The PDK used here is IHP SG13G2 with a modified .lib file: the timing, capacitance and power values were changed, while the .lef, .gds and wire RC files are unchanged. All results below are for the modified .lib, and differ from what the original PDK gives.

`src/rtl/imem_load_controller.sv`:
```
// Streams a program into the 128x32 instruction memory and releases the CPU once loading is done.
// Optional `VERIFY_EN: XOR read-back check of the loaded image before the CPU is released.
module imem_load_controller #(
    parameter int ADDR_W = 7,
    parameter int DATA_W = 32,
    parameter int DEPTH  = 128
) (
    input  logic              clk,
    input  logic              rst_all,
    input  logic              start,
    input  logic              in_valid,
    input  logic [DATA_W-1:0] in_data,
    input  logic              in_last,
    output logic              in_ready,
    input  logic [ADDR_W-1:0] pc_addr,
    output logic              imem_we,
    output logic [ADDR_W-1:0] imem_write_addr,
    output logic [DATA_W-1:0] imem_write_data,
    output logic [ADDR_W-1:0] imem_read_addr,
    input  logic [DATA_W-1:0] imem_read_data,
    output logic              cpu_hold,
    output logic              load_done,
    output logic [ADDR_W:0]   word_count,
    output logic              error
);

`ifdef VERIFY_EN
    typedef enum logic [1:0] {S_IDLE, S_LOAD, S_VERIFY, S_DONE} state_t;
`else
    typedef enum logic [1:0] {S_IDLE, S_LOAD, S_DONE} state_t;
`endif

    localparam logic [ADDR_W-1:0] LAST_ADDR = ADDR_W'(DEPTH - 1);

    state_t              state_q, state_d;
    logic [ADDR_W-1:0]   addr_q, addr_d;
    logic [ADDR_W:0]     wc_q, wc_d;
    logic                err_q, err_d;
    logic                accept;
`ifdef VERIFY_EN
    logic [DATA_W-1:0]   xor_in_q, xor_in_d;
    logic [DATA_W-1:0]   xor_rd_q, xor_rd_d;
`else
    logic                unused_rd;
    assign unused_rd = ^imem_read_data;
`endif

    always_ff @(posedge clk) begin
        if (!rst_all) begin
            state_q  <= S_IDLE;
            addr_q   <= '0;
            wc_q     <= '0;
            err_q    <= 1'b0;
`ifdef VERIFY_EN
            xor_in_q <= '0;
            xor_rd_q <= '0;
`endif
        end else begin
            state_q  <= state_d;
            addr_q   <= addr_d;
            wc_q     <= wc_d;
            err_q    <= err_d;
`ifdef VERIFY_EN
            xor_in_q <= xor_in_d;
            xor_rd_q <= xor_rd_d;
`endif
        end
    end

    always_comb begin
        state_d        = state_q;
        addr_d         = addr_q;
        wc_d           = wc_q;
        err_d          = err_q;
        in_ready       = 1'b0;
        accept         = 1'b0;
        imem_read_addr = pc_addr;
`ifdef VERIFY_EN
        xor_in_d       = xor_in_q;
        xor_rd_d       = xor_rd_q;
`endif
        case (state_q)
            S_IDLE, S_DONE: begin
                if (start) begin
                    state_d  = S_LOAD;
                    addr_d   = '0;
                    wc_d     = '0;
                    err_d    = 1'b0;
`ifdef VERIFY_EN
                    xor_in_d = '0;
                    xor_rd_d = '0;
`endif
                end
            end
            S_LOAD: begin
                // Gated by reset so no write can land on a reset edge
                in_ready = rst_all;
                accept   = in_valid & rst_all;
                if (accept) begin
                    wc_d = wc_q + 1'b1;
`ifdef VERIFY_EN
                    xor_in_d = xor_in_q ^ in_data;
`endif
                    if (in_last || addr_q == LAST_ADDR) begin
                        err_d = err_q | ~in_last;
`ifdef VERIFY_EN
                        state_d = S_VERIFY;
                        addr_d  = '0;
`else
                        state_d = S_DONE;
`endif
                    end else begin
                        addr_d = addr_q + 1'b1;
                    end
                end
            end
`ifdef VERIFY_EN
            S_VERIFY: begin
                imem_read_addr = addr_q;
                xor_rd_d       = xor_rd_q ^ imem_read_data;
                if ({1'b0, addr_q} + 1'b1 == wc_q) begin
                    state_d = S_DONE;
                    if (xor_rd_d != xor_in_q) begin
                        err_d = 1'b1;
                    end
                end else begin
                    addr_d = addr_q + 1'b1;
                end
            end
`endif
            default: state_d = S_IDLE;
        endcase
    end

    assign imem_we         = accept;
    assign imem_write_addr = addr_q;
    assign imem_write_data = in_data;
    assign cpu_hold        = (state_q != S_DONE);
    assign load_done       = (state_q == S_DONE);
    assign word_count      = wc_q;
    assign error           = err_q;

endmodule
```
`config.mk`:
```
export PLATFORM = ihp-sg13g2
export DESIGN_NAME = imem_load_controller
export DESIGN_NICKNAME = d
export VERILOG_FILES = /design/src/rtl/imem_load_controller.sv
export SDC_FILE = /design/constraint.sdc
export NUM_CORES = 1
export LEC_CHECK = 0
export ABC_AREA = 1
export BUFFER_PORTS_ARGS = -buffer_cell sg13g2_buf_2
export CAP_MARGIN = 30
export CORE_MARGIN = 20
export CORE_UTILIZATION = 34
export DETAILED_ROUTE_END_ITERATION = 10
export LIB_FILES = /design/modified/sg13g2_stdcell_typ_1p20V_25C.lib
export PLACE_DENSITY = 0.77
export SYNTH_ARGS = -nofsm -noshare
export SYNTH_HDL_FRONTEND = slang
export SYNTH_SLANG_ARGS = --single-unit
```
`constraint.sdc`:
```
create_clock -name clk -period 1.25 [get_ports clk]
set_clock_uncertainty 0.2 [all_clocks]
set_input_delay 0.375 -clock clk [delete_from_list [all_inputs] [get_ports clk]]
set_output_delay 0.375 -clock clk [all_outputs]
set_load 0.05 [all_outputs]
```
`ihp-sg13g2_excerpts/config.mk`:
```
# Excerpt of ihp-sg13g2/config.mk
# The design's config.mk overrides what is set with ?=.
export DONT_USE_CELLS += \
sg13g2_lgcp_1 \
sg13g2_sighold \
sg13g2_slgcp_1 \
sg13g2_dfrbp_2
export IO_PLACER_V ?= Metal2
export IO_PLACER_H ?= Metal3
export CORE_MARGIN ?= 17.5
export PLACE_DENSITY ?= 0.65
export MIN_ROUTING_LAYER    ?= Metal2
export MAX_ROUTING_LAYER    ?= Metal5
```
`ihp-sg13g2_excerpts/tech.lef`:
```
# Excerpt of ihp-sg13g2/lef/sg13g2_tech.lef
LAYER Metal2
  TYPE ROUTING ;
  DIRECTION VERTICAL ;
  PITCH 0.48 ;
  WIDTH 0.20 ;
END Metal2
LAYER Metal3
  TYPE ROUTING ;
  DIRECTION HORIZONTAL ;
  PITCH 0.42 ;
  WIDTH 0.20 ;
END Metal3
LAYER Metal4
  TYPE ROUTING ;
  DIRECTION VERTICAL ;
  PITCH 0.48 ;
  WIDTH 0.20 ;
END Metal4
LAYER Metal5
  TYPE ROUTING ;
  DIRECTION HORIZONTAL ;
  PITCH 0.42 ;
  WIDTH 0.20 ;
END Metal5
# Excerpt of ihp-sg13g2/lef/sg13g2_stdcell.lef
SITE CoreSite
  CLASS CORE ;
  SIZE 0.48 BY 3.78 ;
END CoreSite
```
`ihp-sg13g2_excerpts/setRC.tcl`:
```
# Excerpt of ihp-sg13g2/setRC.tcl
# Resistance in kohm and capacitance in pF, per um of wire. Final timing uses extracted values instead.
set_layer_rc -layer Metal2 -resistance 2.53519E-03 -capacitance 1.69121E-04
set_layer_rc -layer Metal3 -resistance 1.54329E-03 -capacitance 1.82832E-04
set_layer_rc -layer Metal4 -resistance 6.31424E-04 -capacitance 1.66454E-04
set_layer_rc -layer Metal5 -resistance 6.84051E-04 -capacitance 8.57431E-05
set_wire_rc -signal -resistance 2.07259E-03 -capacitance 1.73072E-04
set_wire_rc -clock -resistance 2.48603E-03 -capacitance 1.44812E-04
```
`ihp-sg13g2_excerpts/modified/cells.lib`:
```
/* modified .lib: these are not the original PDK's values */
/* An excerpt, not the whole library; the values are the modified ones that the flow read. It holds,
   for a selection of cell families, the type with the most instances after synthesis of the first
   run. Some cells of the worst setup path after layout of the first run are included. Some of that
   path's arcs have their delay table, with only the index points near the path's slews and loads.
   The other tables are samples, cut to their first index points. Everything else is left out. */
/* /design/modified/sg13g2_stdcell_typ_1p20V_25C.lib (modified) */
library (sg13g2_stdcell_typ_1p20V_25C) {
  delay_model : table_lookup;
  capacitive_load_unit (1,pf);
  leakage_power_unit : "1pW";
  time_unit : "1ns";
  voltage_unit : "1V";
  nom_voltage : 1.2;
  power_lut_template (POWER_7x7ds1) {
    variable_1 : input_transition_time;
    variable_2 : total_output_net_capacitance;
  }
  lu_table_template (TIMING_DELAY_7x7ds1) {
    variable_1 : input_net_transition;
    variable_2 : total_output_net_capacitance;
  }
  power_lut_template (passive_POWER_7x1ds1) {
    variable_1 : input_transition_time;
  }
  cell (sg13g2_a21oi_1) {
    area : 9.072;
    cell_leakage_power : 148.82;
    pin (Y) {
      direction : "output";
      function : "!((A1*A2)+B1)";
      timing () {
        related_pin : "A1";
        timing_sense : negative_unate;
        timing_type : combinational;
        cell_rise (TIMING_DELAY_7x7ds1) {
          index_1 ("0.0186, 0.0966, 0.174");
          index_2 ("0.001, 0.0234, 0.039");
          values ( \
            "0.0436265, 0.166194, 0.249924", \
            "0.0675625, 0.196381, 0.280506", \
            "0.080665, 0.22176, 0.306956" \
          );
        }
      }
    }
    pin (A1) {
      direction : "input";
      capacitance : 0.00388796;
    }
    pin (A2) {
      direction : "input";
      capacitance : 0.00393384;
    }
    pin (B1) {
      direction : "input";
      capacitance : 0.00371299;
    }
  }
  cell (sg13g2_and3_1) {
    area : 12.7008;
    cell_leakage_power : 268.391;
    pin (X) {
      direction : "output";
      function : "(A*B*C)";
      timing () {
        related_pin : "A";
        timing_sense : positive_unate;
        timing_type : combinational;
        cell_rise (TIMING_DELAY_7x7ds1) {
          index_1 ("0.0186, 0.0966, 0.174");
          index_2 ("0.001, 0.0234");
          values ( \
            "0.0881024, 0.162198", \
            "0.119266, 0.193862", \
            "0.141952, 0.218052" \
          );
        }
      }
    }
    pin (A) {
      direction : "input";
      capacitance : 0.00256108;
    }
    pin (B) {
      direction : "input";
      capacitance : 0.00253955;
    }
    pin (C) {
      direction : "input";
      capacitance : 0.0025477;
    }
  }
  cell (sg13g2_buf_1) {
    area : 7.2576;
    cell_leakage_power : 202.983;
    pin (X) {
      direction : "output";
      function : "A";
      internal_power () {
        related_pin : "A";
        rise_power (POWER_7x7ds1) {
          index_1 ("0.0186, 0.0966");
          index_2 ("0.001, 0.0234");
          values ( \
            "0.00748589, 0.00802299", \
            "0.0071304, 0.00757063" \
          );
        }
      }
    }
    pin (A) {
      direction : "input";
      capacitance : 0.00248973;
    }
  }
  cell (sg13g2_buf_2) {
    area : 9.072;
    pin (X) {
      direction : "output";
      function : "A";
      timing () {
        related_pin : "A";
        timing_sense : positive_unate;
        timing_type : combinational;
        cell_rise (TIMING_DELAY_7x7ds1) {
          index_1 ("0.0186, 0.0966, 0.174");
          index_2 ("0.001, 0.0468");
          values ( \
            "0.0616751, 0.138822", \
            "0.102859, 0.181195", \
            "0.129506, 0.209472" \
          );
        }
      }
    }
    pin (A) {
      direction : "input";
      capacitance : 0.00288119;
    }
  }
  cell (sg13g2_buf_8) {
    area : 23.5872;
    pin (X) {
      direction : "output";
      function : "A";
      timing () {
        related_pin : "A";
        timing_sense : positive_unate;
        timing_type : combinational;
        cell_rise (TIMING_DELAY_7x7ds1) {
          index_1 ("0.0186, 0.0966");
          index_2 ("0.001, 0.1872");
          values ( \
            "0.0614574, 0.141582", \
            "0.103046, 0.184465" \
          );
        }
      }
    }
    pin (A) {
      direction : "input";
      capacitance : 0.00942236;
    }
  }
  cell (sg13g2_dfrbpq_1) {
    area : 48.9888;
    cell_leakage_power : 980.191;
    pin (Q) {
      direction : "output";
      function : "IQ";
    }
    pin (CLK) {
      direction : "input";
      capacitance : 0.00335131;
      internal_power () {
        rise_power (passive_POWER_7x1ds1) {
          index_1 ("0.0186, 0.0966");
          values ( \
            "0.0152446, 0.0147115" \
          );
        }
      }
    }
    pin (D) {
      direction : "input";
      capacitance : 0.00171774;
    }
    pin (RESET_B) {
      direction : "input";
      capacitance : 0.00615486;
    }
    ff (IQ,IQN) {
      clear : "RESET_B'";
      clocked_on : "CLK";
      next_state : "D";
    }
  }
  cell (sg13g2_dfrbpq_2) {
    area : 50.8032;
    pin (Q) {
      direction : "output";
      function : "IQ";
      timing () {
        related_pin : "CLK";
        timing_sense : non_unate;
        timing_type : rising_edge;
        cell_rise (TIMING_DELAY_7x7ds1) {
          index_1 ("0.0186, 0.0966");
          index_2 ("0.001, 0.0468");
          values ( \
            "0.244519, 0.349298", \
            "0.299341, 0.404106" \
          );
        }
      }
    }
    pin (CLK) {
      direction : "input";
      capacitance : 0.00336266;
    }
    pin (D) {
      direction : "input";
      capacitance : 0.00172217;
    }
    pin (RESET_B) {
      direction : "input";
      capacitance : 0.00620817;
    }
    ff (IQ,IQN) {
      clear : "RESET_B'";
      clocked_on : "CLK";
      next_state : "D";
    }
  }
  cell (sg13g2_inv_1) {
    area : 5.4432;
    cell_leakage_power : 76.8639;
    pin (Y) {
      direction : "output";
      function : "!(A)";
    }
    pin (A) {
      direction : "input";
      capacitance : 0.00312552;
    }
  }
  cell (sg13g2_inv_2) {
    area : 7.2576;
    pin (Y) {
      direction : "output";
      function : "!(A)";
      timing () {
        related_pin : "A";
        timing_sense : negative_unate;
        timing_type : combinational;
        cell_fall (TIMING_DELAY_7x7ds1) {
          index_1 ("0.0186, 0.0966, 0.174");
          index_2 ("0.001, 0.0468");
          values ( \
            "0.0155725, 0.0645002", \
            "0.0307963, 0.105524", \
            "0.038666, 0.136071" \
          );
        }
      }
    }
    pin (A) {
      direction : "input";
      capacitance : 0.00618562;
    }
  }
  cell (sg13g2_inv_4) {
    area : 10.8864;
    pin (Y) {
      direction : "output";
      function : "!(A)";
      timing () {
        related_pin : "A";
        timing_sense : negative_unate;
        timing_type : combinational;
        cell_fall (TIMING_DELAY_7x7ds1) {
          index_1 ("0.0186, 0.0966");
          index_2 ("0.001, 0.0936");
          values ( \
            "0.0146381, 0.0649029", \
            "0.0287823, 0.105909" \
          );
        }
      }
    }
    pin (A) {
      direction : "input";
      capacitance : 0.012231;
    }
  }
  cell (sg13g2_nand2_2) {
    area : 10.8864;
    cell_leakage_power : 242.498;
    pin (Y) {
      direction : "output";
      function : "!(A*B)";
      timing () {
        related_pin : "A";
        timing_sense : negative_unate;
        timing_type : combinational;
        cell_rise (TIMING_DELAY_7x7ds1) {
          index_1 ("0.0186, 0.0966");
          index_2 ("0.001, 0.0468, 0.078");
          values ( \
            "0.027396, 0.116169, 0.174288", \
            "0.0522223, 0.173332, 0.233468" \
          );
        }
      }
    }
    pin (A) {
      direction : "input";
      capacitance : 0.00603895;
    }
    pin (B) {
      direction : "input";
      capacitance : 0.00617018;
    }
  }
  cell (sg13g2_nor2_1) {
    area : 7.2576;
    cell_leakage_power : 85.4112;
    pin (Y) {
      direction : "output";
      function : "!(A+B)";
      internal_power () {
        related_pin : "B";
        rise_power (POWER_7x7ds1) {
          index_1 ("0.0186, 0.0966");
          index_2 ("0.001, 0.0234, 0.039");
          values ( \
            "0.00369289, 0.00438361, 0.00438775", \
            "0.00355498, 0.00396486, 0.00402358" \
          );
        }
      }
    }
    pin (A) {
      direction : "input";
      capacitance : 0.00307109;
    }
    pin (B) {
      direction : "input";
      capacitance : 0.00294825;
    }
  }
  cell (sg13g2_nor2_2) {
    area : 10.8864;
    pin (Y) {
      direction : "output";
      function : "!(A+B)";
      timing () {
        related_pin : "B";
        timing_sense : negative_unate;
        timing_type : combinational;
        cell_rise (TIMING_DELAY_7x7ds1) {
          index_1 ("0.0186, 0.0966");
          index_2 ("0.001, 0.0234, 0.039");
          values ( \
            "0.027023, 0.086406, 0.126128", \
            "0.0448789, 0.115921, 0.156535" \
          );
        }
      }
    }
    pin (A) {
      direction : "input";
      capacitance : 0.00586135;
    }
    pin (B) {
      direction : "input";
      capacitance : 0.00566036;
    }
  }
  cell (sg13g2_o21ai_1) {
    area : 9.072;
    cell_leakage_power : 283.674;
    pin (Y) {
      direction : "output";
      function : "!((A1+A2)*B1)";
      timing () {
        related_pin : "A1";
        timing_sense : negative_unate;
        timing_type : combinational;
        cell_rise (TIMING_DELAY_7x7ds1) {
          index_1 ("0.0186, 0.0966, 0.174");
          index_2 ("0.001, 0.0234");
          values ( \
            "0.0621626, 0.207973", \
            "0.0886739, 0.23811", \
            "0.105912, 0.263901" \
          );
        }
      }
    }
    pin (A1) {
      direction : "input";
      capacitance : 0.0032704;
    }
    pin (A2) {
      direction : "input";
      capacitance : 0.00324038;
    }
    pin (B1) {
      direction : "input";
      capacitance : 0.00311334;
    }
  }
  cell (sg13g2_tiehi) {
    area : 7.2576;
    cell_leakage_power : 115.552;
    pin (L_HI) {
      direction : "output";
      function : "1";
    }
  }
}
```
The following results are with the modified .lib, not the original.
## Yosys cells after proc, flatten, opt, wreduce, memory -nomap -nowiden

Index checks and enable logic that the tools add are counted.

| storage, ports and cells | value |
|---|---|
| flip-flop bits (word level) | 18 |
| word-level logic and storage cells | 42 |

| operators by class | value |
|---|---|
| eq/ne operators | 8 |
| bitwise gates (word level) | 3 |
| add/sub/neg operators | 2 |
| muxes and demuxes | 17 |
| reductions and logical operators | 8 |

Operators by type and width:

| kind | number |
|---|---|
| $mux W7 | 3 |
| $mux W8 | 2 |
| $pmux W8 S2 | 1 |
| $pmux W7 S2 | 1 |
| $ne A2 B2 Y1 const B | 5 |
| $add A8 B1 Y8 const B | 1 |
| $reduce_and A4 Y1 | 2 |
| $add A7 B1 Y7 const B | 1 |
| $eq A7 B7 Y1 const B | 1 |
| $mux W2 | 3 |
| $reduce_and A3 Y1 | 2 |
| $mux W1 | 5 |
| $pmux W2 S2 | 1 |
| $eq A2 B1 Y1 const B | 1 |
| $eq A2 B2 Y1 const B | 1 |
| $logic_not A2 Y1 | 1 |
| $pmux W1 S2 | 1 |
| $reduce_bool A2 Y1 | 1 |
| $reduce_or A2 Y1 | 1 |
| $and A1 B1 Y1 | 1 |
| $logic_or A1 B1 Y1 | 1 |
| $not A1 Y1 | 1 |
| $or A1 B1 Y1 | 1 |

## Depth between registers and ports, before layout

Gate-level depths: netlist of the first run.

| depth | value |
|---|---|
| word-level depth | 5 |
| depth in mapped cells | 13 |
| depth with buffers taken out | 13 |

## Worst setup path before layout of the first run

No wires, ideal clock.

| path | value |
|---|---|
| kind | register to register |
| from | register addr_q[0], in the netlist imem_write_addr[0] |
| to | register addr_q[2], in the netlist imem_write_addr[2] |
| cell stages (with the launch flop) | 9 |
| required time | 863 ps |
| path slack | -350 ps |
| period minus slack after synthesis | 1600 ps |
| setup time | 187 ps |
| path buffers | 0 |
| arrival | 1213 ps |
| path through | dfrbpq_1 -> nand2_2 -> nor4_2 -> inv_1 -> nor3_2 -> nor3_2 -> nor2b_2 -> nor2_1 -> nor3_1 |

| between the ends | value |
|---|---|
| longest elaborated chain between the ends | 4 |
| elaborated cells on any way between the ends | 8 |

Ends and longest elaborated chain:

| item | line | text |
|---|---|---|
| start, declared | 36 | `logic [ADDR_W-1:0] addr_q, addr_d;` |
| start signal, assigned | 60 | `addr_q <= addr_d;` |
| $add A7 B1 Y7 or $eq A7 B7 Y1 (tied branches) | 113, 104 |  |
| $mux W7 or $logic_or A1 B1 Y1 (tied branches) | 104 | `if (in_last \|\| addr_q == LAST_ADDR) begin` |
| $mux W7 or $ne A2 B2 Y1 (tied branches) | - |  |
| $pmux W7 S2 or $reduce_and A4 Y1 (tied branches) | - |  |

Several ways; a longest one is shown, not always the timed one. The select of a mux whose other input is x is not followed.
A chain may end at the register's enable or synchronous reset.

## Final worst setup path of the first run

| path | value |
|---|---|
| from | register state_q[0] |
| to | output imem_we |

| between the ends | value |
|---|---|
| longest elaborated chain between the ends | 2 |

Ends and longest elaborated chain:

| item | line | text |
|---|---|---|
| start, declared | 35 | `state_t state_q, state_d;` |
| start signal, assigned | 59 | `state_q <= state_d;` |
| $eq A2 B1 Y1 | 82 | `case (state_q)` |
| $mux W1 | 82 |  |
| end, declared | 16 | `output logic imem_we,` |

Every way passes these cells.

## The excerpt's cells in the synthesized netlist of the first run

Cells by type:

| library cell | number | total area (µm²) |
|---|---|---|
| buf_1 | 40 | 290.3 |
| inv_1 | 21 | 114.3 |
| nor2_1 | 20 | 145.2 |
| dfrbpq_1 | 18 | 881.8 |
| a21oi_1 | 8 | 72.6 |
| nor2_2 | 5 | 54.4 |
| o21ai_1 | 3 | 27.2 |
| inv_2 | 3 | 21.8 |
| and3_1 | 2 | 25.4 |
| nand2_2 | 2 | 21.8 |
| inv_4 | 1 | 10.9 |
| tiehi | 1 | 7.3 |
| other types (6) | 42 | 437.3 |
| all cells | 166 | 2110.1 |

## Worst setup path after layout of the first run, arc by arc

Loads are pin plus wire capacitance. Wire resistance can move a delay away from a plain table lookup.

| start of the path | value |
|---|---|
| kind | register to output |
| launch clock arrival | 0.2070 ns |

Arcs:

| library cell | arc | edge in and out | input wire delay (ns) | input transition (ns) | fanout | load capacitance (pF) | arc delay (ns) |
|---|---|---|---|---|---|---|---|
| dfrbpq_2 | CLK -> Q | rise -> rise | 0.0000 | 0.0445 | 2 | 0.0177 | 0.3009 |
| inv_4 | A -> Y | rise -> fall | 0.0002 | 0.0709 | 2 | 0.0100 | 0.0308 |
| nor2_2 | B -> Y | fall -> rise | 0.0001 | 0.0200 | 1 | 0.0074 | 0.0444 |
| inv_2 | A -> Y | rise -> fall | 0.0001 | 0.0428 | 2 | 0.0172 | 0.0404 |
| nor2_2 | B -> Y | fall -> rise | 0.0001 | 0.0319 | 2 | 0.0076 | 0.0481 |
| buf_2 | A -> X | rise -> rise | 0.0001 | 0.0444 | 2 | 0.0136 | 0.0965 |
| buf_8 | A -> X | rise -> rise | 0.0002 | 0.0428 | 1 | 0.0525 | 0.0963 |

| at the end point | value |
|---|---|
| arrival | 0.8657 ns |
| required time | 0.6750 ns |
| path slack | -0.1907 ns |

The following results are with the modified .lib, not the original.
==> results of run 1 <==
==> cells by family after synthesis <==
family	count (synthesis)	synth area share
buffers and inverters	65	0.207
AO/OA/AOI/OAI	11	0.0473
AND/OR/NAND/NOR	71	0.324
flip-flops	18	0.418
other	1	0.00344
==> per-stage QoR <==
stage               instances  setup slack [ns]  TNS (ns)  hold slack (ns)
floorplan                 183            -0.301     -3.52            0.271
global placement          208            -0.205     -2.75            0.197
detailed placement        208            -0.235     -3.03            0.207
CTS                       231            -0.203     -2.64            0.235
global route              237            -0.271     -4.77            0.257
finish                    237            -0.191     -3.02            0.232
==> worst reg2reg max path: cells and delay by family (launching register included) <==
| family | cells | stage delay (ns) |
|---|---|---|
| buffers and inverters | 5 | 0.24 |
| DFF | 1 | 0.30 |
| and+or+nand+nor | 8 | 0.52 |
==> registers in the layout, indices dropped and copies added, names as in the netlist <==
signal           cells
word_count           8
imem_write_addr      7
state_q              2
error                1
==> routing by layer <==
metal   up-vias  GRT usage  part of all wire
Metal5        -          0                 0
Metal4        0    0.00136             0.017
Metal1      618          -                 -
Metal3       17     0.0594              0.35
Metal2      438      0.122              0.63
==> synth_stat cells, drive strengths merged <==
| cell type | number | area share |
|---|---|---|
| buf | 40 | 0.14 |
| inv | 25 | 0.070 |
| nor2 | 25 | 0.095 |
| nor3 | 21 | 0.11 |
| nor2b | 19 | 0.085 |
| dfrbpq | 18 | 0.42 |
| a21oi | 8 | 0.034 |
| o21ai | 3 | 0.013 |
| and3 | 2 | 0.012 |
| nand2 | 2 | 0.010 |
| and2 | 1 | 0.0043 |
| nor4 | 1 | 0.010 |
| tiehi | 1 | 0.0034 |
==> layout make-up <==
class / instances / area (sq um)
inverters: 25 / 161
clock buffers: 5 / 72.6
multi-input cells: 82 / 929
flip-flops and latches: 18 / 911
clock inverters: 2 / 10.9
tie cells: 18 / 131
repair buffers: 87 / 1150
fillers: 333 / 2550
==> power by group through the flow <==
stage / clock network (mW) / registers [mW] / logic [mW]
floorplan: 0 / 1.14 / 0.220
global placement: 0 / 1.12 / 0.171
detailed placement: 0 / 1.12 / 0.173
CTS: 0.360 / 1.11 / 0.277
global route: 0.379 / 1.11 / 0.323
finish: 0.349 / 1.11 / 0.307
==> worst min path at each step <==
| stage | startpoint | end | slack [ns] | cells past startpoint |
|---|---|---|---|---|
| after floorplan | state_q[1] | state_q[0] | 0.27 | 3 |
| after global placement | word_count[6] | word_count[6] | 0.20 | 2 |
| after detailed placement | word_count[3] | word_count[3] | 0.21 | 2 |
| after CTS | word_count[3] | word_count[3] | 0.23 | 2 |
| after global routing | word_count[3] | word_count[3] | 0.26 | 2 |
| final | word_count[3] | word_count[3] | 0.23 | 2 |
==> what timing repair did <==
action	in CTS	in global routing
endpoints found under the setup margin	36	33
setup buffers	17	10
pin swaps	8	8
gates resized for setup	88	28
==> key figures, run 1 <==
Global route
  – Largest net degree at the start of global routing: 8
  – Total gr overflow: 0
  – Vias in the first global route: 1147
  – Initial antenna violation count: 0
  – Total track usage: 0.0435
  – First-pass GRT wire length: 6680 microns

Power and ir drop
  – Sequential Power Share: 0.629
  – Switching power: 281 uW
  – Pint: 1.48 mW
  – Design Power: 1.77 mW
  – Power Dens Cells: 525 nW/um^2
  – Worst IR Drop VDD: 4.97 mV
  – Combinational Power Share: 0.174
  – Clk pwr share: 0.198
  – Static leakage: 357 nW
  – Net Sw Frac: 0.159

Timing
  – Peak Freq: 694 MHz
  – Crit share post-route: 1.15
  – # setup viols final: 28
  – Tmin final: 1.44 ns
  – Final hold vios: 0
  – Max Slew Vio Count: 0
  – Max-fanout violation count: 0
  – RSZ-0062 raised after global routing: true
  – Worst-margin pin slew: 0.164 ns
  – Rel. slew slack: 0.935
  – Final worst slack: -0.191 ns

Worst setup path
  – CP delay by family, top: flip-flops
  – Critical Path Fanout Max: 2
  – End of the critical path: imem_we
  – CP max-delay cell: dfrbpq_2
  – Worst path buffer plus inverter count: 4
  – Worst-path cell chain: inv_4 > nor2_2 > inv_2 > nor2_2 > buf_2 > buf_8
  – Worst setup EP type: output pin
  – Crit path top cell by count: nor2_2
  – Max incr delay on CP: 0.30 ns
  – FF-to-FF setup slack: -0.18 ns
  – Worst Setup Start Kind: flop
  – Crit path depth: 6
  – Crit path DAT: 0.87 ns
  – WS Path Type: reg2out
  – Worst r2r src: state_q[0]
  – Worst r2r path cells: 13
  – CP Launch Point: state_q[0]
  – Worst path required time: 0.68 ns
  – Worst R2R End: word_count[7]

Min path
  – Worst hold path type: reg2reg

Placed design
  – HPWL Detailed: just over 3000 microns
  – Number of port buffers: 24
  – Post-DP Area: 2480 sq um
  – GP Congestion: just under 0.5

Status
  – Violated checks: setup timing
  – Outcome: complete, but fails checks

Drt
  – WL Metal4: 74 microns
  – Final WL: 4360 microns
  – Via density: 4.53
  – DR pass1 iterations: 4
  – DR WL Metal3: between 1500 and 2000 microns
  – Via Count: 1073
  – Antenna-violating nets left: 0
  – DR WL/cell: 18.4 microns
  – Metal2 wire length: 2750 microns
  – DRC viols: 0
  – Initial DRC count: between 40 and 50

Floorplan
  – Die H: 119 microns
  – Die area: 14100 sq um
  – Die Wd: between 100 and 150 microns
  – Io pins: between 100 and 150
  – CORE AREA: 5910 sq um
  – Initial Utilization: 0.357
  – Num rows: 20
  – Tapcell Cnt: 0

Final layout
  – Design area: 3360 sq um
  – N_diodes: 0
  – Area delta synth->final: 59.4%
  – Share of layout cells above drive strength 1: 0.498
  – Final net count: 313
  – Finished Core Util: 0.569
  – Commonest non-fill, non-tap cells in the layout: 42 x buf_1, 21 x buf_8, 18 x tiehi
  – Commonest non-fill, non-tap cell in the layout: buf_1

CTS
  – Sink Count: 18
  – Clk root buf: buf_4
  – Max Root-Sink Buffers: 2
  – CTS tree: built
  – Cts bufs inserted: 5
  – H-tree depth: 2
  – Hold_buf cts: 0
  – CTS clk-pin slew, worst paths: 0.05 ns
  – Clock network latency to the later pin of the worst-skew pair: 0.21 ns

Synth
  – Cells after Synth: 166
  – Post-synthesis sequential area ratio: 0.418
  – Seq cells post-synth: 18
  – Yosys warnings: 1
  – Avg Synthesized Cell Area: 12.7 sq um
  – Number of library cell types mapped by synthesis: 18
  – Post-Syn Area: 2110 sq um

Run
  – Number of max-cap violations: 0
Note: power is estimated with default switching activity, not from simulation.
==> inputs of run 2 (changes only) <==
--- a/config.mk
+++ b/config.mk
@@ -8,11 +8,13 @@
 export ABC_AREA = 1
 export BUFFER_PORTS_ARGS = -buffer_cell sg13g2_buf_2
 export CAP_MARGIN = 30
+export CELL_PAD_IN_SITES_DETAIL_PLACEMENT = 1
+export CELL_PAD_IN_SITES_GLOBAL_PLACEMENT = 2
 export CORE_MARGIN = 20
-export CORE_UTILIZATION = 34
+export CORE_UTILIZATION = 17
 export DETAILED_ROUTE_END_ITERATION = 10
 export LIB_FILES = /design/modified/sg13g2_stdcell_typ_1p20V_25C.lib
-export PLACE_DENSITY = 0.77
+export PLACE_DENSITY_LB_ADDON = 0.1
 export SYNTH_ARGS = -nofsm -noshare
 export SYNTH_HDL_FRONTEND = slang
 export SYNTH_SLANG_ARGS = --single-unit
The following results are with the modified .lib, not the original.
==> run 2 against run 1 <==
The run still ends with setup timing unresolved. Flip-flop and latch count unchanged. Utilization shrank 28 points. Clock power up 5%. Maximum frequency shrank 1.8%. Register-to-register slack better by 0.02 ns. Count of clock-buffer cells in the layout is the same. First-iteration DRC count up 4.9%. Critical path depth unchanged. Worst hold slack better by 0.0025 ns. Die area rose by 62%. Wire length is 13% higher. Total power fell by 0.44%. Critical path type unchanged. Largest power group unchanged.
==> key figures, run 2 (synthesized netlist as in run 1, its figures left out) <==
Worst setup path
  – Worst setup EP type: output pin
  – Worst path required time: 0.68 ns (about the same)
  – WS Path Type: reg2out
  – Critical Path Fanout Max: 3 (+1)
  – Crit path DAT: 0.89 ns (+0.02 ns)
  – Worst Setup Start Kind: flop

Run
  – Number of max-cap violations: 0 (unchanged)

Global route
  – Initial antenna violation count: 0 (unchanged)
  – GR peak layer: Metal2
  – Vias in the first global route: 1313 (+14%)
  – Metal3 GRT Util: 0.0469 (-0.0125)
  – Metal2 usage: 0.0754 (-0.0462)
  – First-pass GRT wire length: 8010 microns (+20%)
  – Metal4 usage: 0.00355 (+0.00219)
  – Total gr overflow: 0 (unchanged)
  – Total track usage: 0.0305 (-0.0130)
  – Largest net degree at the start of global routing: 8 (unchanged)

Final layout
  – Area delta synth->final: 58.4%
  – Commonest non-fill, non-tap cells in the layout: 47 x buf_1, 21 x buf_8, 19 x inv_1, 19 x buf_2, 18 x tiehi
  – Final net count: 318 (+1.6%)
  – Max reg flops: 8 (unchanged)
  – Finished Core Util: 0.285 (-0.284)
  – N_diodes: 0 (unchanged)
  – Commonest non-fill, non-tap cell in the layout: buf_1
  – Share of layout cells above drive strength 1: 0.446 (-0.0516)
  – Final std cells w/o fill: 242 (+2.1%)

Power and ir drop
  – Static leakage: 1040 nW (+190%)
  – Design Power: 1.76 mW (-0.44%)
  – Worst IR Drop VDD: 5.37 mV (+8.0%)
  – Power Dens Cells: 526 nW/um^2 (+0.21%)

CTS
  – Cts bufs inserted: 5 (unchanged)
  – Max Root-Sink Buffers: 2 (unchanged)
  – Sink Count: 18 (unchanged)
  – Clock network latency to the later pin of the worst-skew pair: 0.21 ns (about the same)
  – Clk root buf: buf_4
  – CTS clk-pin slew, worst paths: 0.05 ns (about the same)
  – CTS tree: built
  – H-tree depth: 2 (unchanged)

Drt
  – DR WL/cell: 20.4 microns (+11%)
  – DR pass1 iterations: 4 (unchanged)
  – Via Count: 1132 (+5.5%)
  – Initial DRC count: 43 (+4.9%)
  – WL Metal4: 101 microns (+36%)
  – DRC viols: 0 (unchanged)
  – Antenna-violating nets left: 0 (unchanged)
  – Final WL: 4930 microns (+13%)
  – DR WL Metal3: 2010 microns (+31%)
  – Via density: 4.68 (+3.3%)
  – Metal2 wire length: 2820 microns (+2.6%)

Placed design
  – GP Congestion: 0.486 (+0.68%)
  – Cell count after placement: 209 (+0.48%)
  – Number of port buffers: 24 (unchanged)
  – HPWL Detailed: 3660 microns (+19%)

Timing
  – Peak Freq: 681 MHz (-1.8%)
  – Total negative slack: -2.94 ns (+0.0788 ns)
  – Final hold vios: 0 (unchanged)
  – Max Slew Vio Count: 0 (unchanged)
  – Crit share post-route: 1.17 (+0.0214)
  – Final worst slack: -0.217 ns (-0.0267 ns)
  – RSZ-0062 raised after global routing: true
  – Rel. slew slack: 0.933 (-0.00163)
  – Max-fanout violation count: 0 (unchanged)
  – Worst-margin pin slew: 0.168 ns (+0.00410 ns)
  – Tmin final: 1.47 ns (+0.0267 ns)
  – # setup viols final: 27 (-3.6%)

Status
  – Violated checks: setup timing
  – Outcome: complete, but fails checks

Floorplan
  – Initial Utilization: 0.180 (-0.177)
  – Die H: 151 microns (+27%)
  – CORE AREA: 11700 sq um (+98%)
  – Tapcell Cnt: 0 (unchanged)
  – Io pins: 135 (unchanged)
  – Die Wd: 151 microns (+27%)
  – Num rows: 28 (+40%)
  – Die area: 22900 sq um (+62%)

Min path
  – Worst hold path type: reg2reg
## run 2: worst max-delay path: stages (launching register included)
cell and delay [ns]:
dfrbpq_2 0.31, inv_4 0.03, nor2_2 0.04, inv_2 0.03, buf_2 0.09, nor2_2 0.06, buf_8 0.11
## run 2: final cells by class
| class | count | area [sq um] |
|---|---|---|
| clock buffers | 5 | 72.6 |
| clock inverters | 2 | 10.9 |
| fillers | 889 | 8390 |
| inverters | 25 | 158 |
| multi-input cells | 82 | 887 |
| flip-flops and latches | 18 | 909 |
| tie cells | 18 | 131 |
| repair buffers | 92 | 1170 |
## run 2: metrics by stage
stage               area, sq um  setup WS [ns]  hold slack (ns)
floorplan                  2240         -0.301            0.271
global placement           2500         -0.231            0.195
detailed placement         2500         -0.232            0.209
CTS                        3290         -0.246            0.240
global route               3340         -0.285            0.257
finish                     3340         -0.217            0.235
## run 2: repair_timing
action / CTS / global route
hold buffers: 0 / 0
pin swaps: 8 / 5
resized for setup: 88 / 14
setup buffers: 23 / 10
setup endpoints to repair: 37 / 35
## run 2: path summary, 6_finish.rpt
check	startpoint	end	slack [ns]	depth (start not counted)
max	state_q[0]	in_ready	-0.22	6
min	word_count[3]	word_count[3]	0.23	2
max reg2reg	state_q[0]	word_count[7]	-0.16	13
min reg2reg	word_count[3]	word_count[3]	0.23	2
## run 2: report_power, final
part           internal (mW)  switching (mW)  total [mW]
Sequential              1.10         0.00724        1.11
Combinational          0.166           0.117       0.284
Clock                  0.199           0.165       0.366
## run 2: routing by layer
layer	up-vias	part of all wire
Metal5	-	0
Metal4	0	0.020
Metal3	34	0.41
Metal1	622	-
Metal2	476	0.57
==> inputs of run 3 (changes only) <==
--- a/config.mk
+++ b/config.mk
@@ -11,7 +11,7 @@
 export CELL_PAD_IN_SITES_DETAIL_PLACEMENT = 1
 export CELL_PAD_IN_SITES_GLOBAL_PLACEMENT = 2
 export CORE_MARGIN = 20
-export CORE_UTILIZATION = 17
+export CORE_UTILIZATION = 20
 export DETAILED_ROUTE_END_ITERATION = 10
 export LIB_FILES = /design/modified/sg13g2_stdcell_typ_1p20V_25C.lib
 export PLACE_DENSITY_LB_ADDON = 0.1
==> constraint.sdc (replaced) <==
create_clock -name clk -period 1.8 [get_ports clk]
set_clock_uncertainty 0.2 [all_clocks]
set_input_delay 0.54 -clock clk [delete_from_list [all_inputs] [get_ports clk]]
set_output_delay 0.54 -clock clk [all_outputs]
set_load 0.05 [all_outputs]
The following results are with the modified .lib, not the original.
==> run 3 against run 2 <==
The flow now finishes without violations. Critical path depth down 2. Final cell count fell by 25%. Worst setup slack gained 0.27 ns. Combinational power decreased by 65%. Global-route usage is essentially flat. Critical endpoint is now imem_we. Worst hold slack worse by 0.015 ns. Total power down 36%. Sequential share of layout area increased by 11 points. Sequential power shrank 31%. Wire length decreased by 11%. Die area shrank 11%. First-iteration DRC count is 49% lower.
==> key figures, run 3 (synthesized netlist as in run 1, its figures left out) <==
Status
  – Outcome: finished clean

Placed design
  – Cell count after placement: 174 (-17%)
  – Post-DP Area: 2210 sq um (-12%)
  – Number of port buffers: 24 (unchanged)
  – HPWL Detailed: 3680 microns (+0.71%)
  – GP Congestion: 0.478 (-1.7%)

Timing
  – Final hold vios: 0 (unchanged)
  – Max-fanout violation count: 0 (unchanged)
  – Max Slew Vio Count: 0 (unchanged)
  – # setup viols final: 0 (-100%)
  – Peak Freq: 572 MHz
  – Total negative slack: 0 ns (+2.94 ns)
  – Rel. slew slack: 0.923 (-0.0101)
  – Worst-margin pin slew: 0.193 ns (+0.0252 ns)
  – Crit share post-route: 0.972
  – Tmin final: 1.75 ns
  – RSZ-0062 raised after global routing: false

Floorplan
  – Initial Utilization: 0.210 (+0.0302)
  – Num rows: 26 (-7.1%)
  – Tapcell Cnt: 0 (unchanged)
  – Io pins: 135 (unchanged)
  – Die H: 143 microns (-5.7%)
  – Die area: 20400 sq um (-11%)
  – CORE AREA: 10000 sq um (-14%)
  – Die Wd: 143 microns (-5.7%)

CTS
  – CTS clk-pin slew, worst paths: 0.05 ns (about the same)
  – Setup repair bufs after CTS: 0 (-100%)
  – CTS tree: built
  – Sink Count: 18 (unchanged)
  – Max Root-Sink Buffers: 2 (unchanged)
  – Clock network latency to the later pin of the worst-skew pair: 0.21 ns (about the same)
  – Clk root buf: buf_4
  – Hold_buf cts: 0 (unchanged)
  – H-tree depth: 2 (unchanged)
  – Cts bufs inserted: 5 (unchanged)

Worst setup path
  – Critical Path Fanout Max: 5 (+2)
  – FF-to-FF setup slack: 0.23 ns (+0.39 ns)
  – Worst setup EP type: output pin
  – WS Path Type: in2out
  – Worst Setup Start Kind: input port
  – Worst R2R End: imem_write_addr[5]
  – Worst r2r path cells: 8 (-5)
  – Worst path required time: 1.06 ns (+0.38 ns)
  – CP Launch Point: rst_all
  – Crit path DAT: 1.01 ns (+0.12 ns)
  – Worst r2r src: imem_write_addr[0]

Global route
  – First-pass GRT wire length: 6670 microns (-17%)
  – Total track usage: 0.0308 (+0.000342)
  – Initial antenna violation count: 0 (unchanged)
  – Total gr overflow: 0 (unchanged)
  – Vias in the first global route: 1001 (-24%)
  – Largest net degree at the start of global routing: 8 (unchanged)

Final layout
  – Area delta synth->final: 9.63%
  – Share of layout cells above drive strength 1: 0.276 (-0.170)
  – Final net count: 257 (-19%)
  – N_diodes: 0 (unchanged)
  – FILL cells: 783 (-12%)
  – Design area: 2310 sq um (-31%)
  – Commonest non-fill, non-tap cell in the layout: buf_2
  – Commonest non-fill, non-tap cells in the layout: 24 x buf_2, 23 x inv_1, 20 x nor2_1
  – Final std cells w/o fill: 181 (-25%)
  – Max reg flops: 8 (unchanged)

Drt
  – DR pass1 iterations: 5 (+1)
  – DRC viols: 0 (unchanged)
  – Final WL: 4370 microns (-11%)
  – Metal2 wire length: 2240 microns (-21%)
  – Via Count: 917 (-19%)
  – Via density: 5.07 (+8.3%)
  – Antenna-violating nets left: 0 (unchanged)
  – DR WL Metal3: 2050 microns (+2.0%)
  – Initial DRC count: 22 (-49%)
  – DR WL/cell: 24.1 microns (+19%)
  – WL Metal4: 83 microns (-18%)

Power and ir drop
  – Static leakage: 927 nW (-11%)
  – Worst IR Drop VDD: 2.52 mV (-53%)
  – Power Dens Cells: 484 nW/um^2 (-8.0%)

Min path
  – Hold Path End: word_count[3]
  – Worst hold path type: reg2reg
  – Hold_sp: word_count[3]
  – Hold path cells: 2 (unchanged)

Run
  – Number of max-cap violations: 0 (unchanged)
run 3: what timing repair did:
action / 4_1_cts / 5_1_grt
gates resized for setup: 1 / 2
endpoints found under the hold margin: 0 / 0
setup endpoints to repair: 1 / 1
run 3: area by class of cell:
cell class,instances,area (sq um),share of cell area
timing repair buffer,31,285,0.123
clock buffer,5,72.6,0.0314
tie,18,131,0.0565
sequential,18,884,0.382
inverter,25,147,0.0635
multi-input combinational,82,784,0.339
clock inverter,2,10.9,0.00471
run 3: metal layers:
layer / GRT usage / vias up / part of all wire
Metal1: - / 501 / -
Metal5: 0 / - / 0
Metal4: 0.00302 / 0 / 0.019
Metal2: 0.0694 / 390 / 0.51
Metal3: 0.0530 / 26 / 0.47
run 3: per-stage QoR:
stage	utilization	total power, mW	setup slack [ns]	hold slack [ns]
CTS	0.229	1.13	0.00570	0.232
global route	0.230	1.16	0.00353	0.255
global placement	0.220	0.878	0.0117	0.204
finish	0.230	1.12	0.0508	0.219
detailed placement	0.220	0.878	0.00722	0.211
floorplan	-	0.942	0.0781	0.271
run 3: how the worst max path moves through the flow:
stage / endpoint / depth (start not counted)
6_report: imem_we / 4
3_3_place_gp: imem_we / 4
5_1_grt: imem_we / 4
4_1_cts: imem_we / 4
3_5_place_dp: imem_we / 4
2_1_floorplan: word_count[7] / 10
run 3: critical path: stages:
cell and delay, ns:
buf_2 0.10, nand2_2 0.10, nor2_2 0.13, buf_8 0.14
run 3: report_power, final:
part | switching, mW | total (mW) | internal (mW)
Combinational | 0.0573 | 0.0991 | 0.0417
Sequential | 0.00783 | 0.769 | 0.761
Clock | 0.113 | 0.252 | 0.138
Total | 0.178 | 1.12 | 0.941
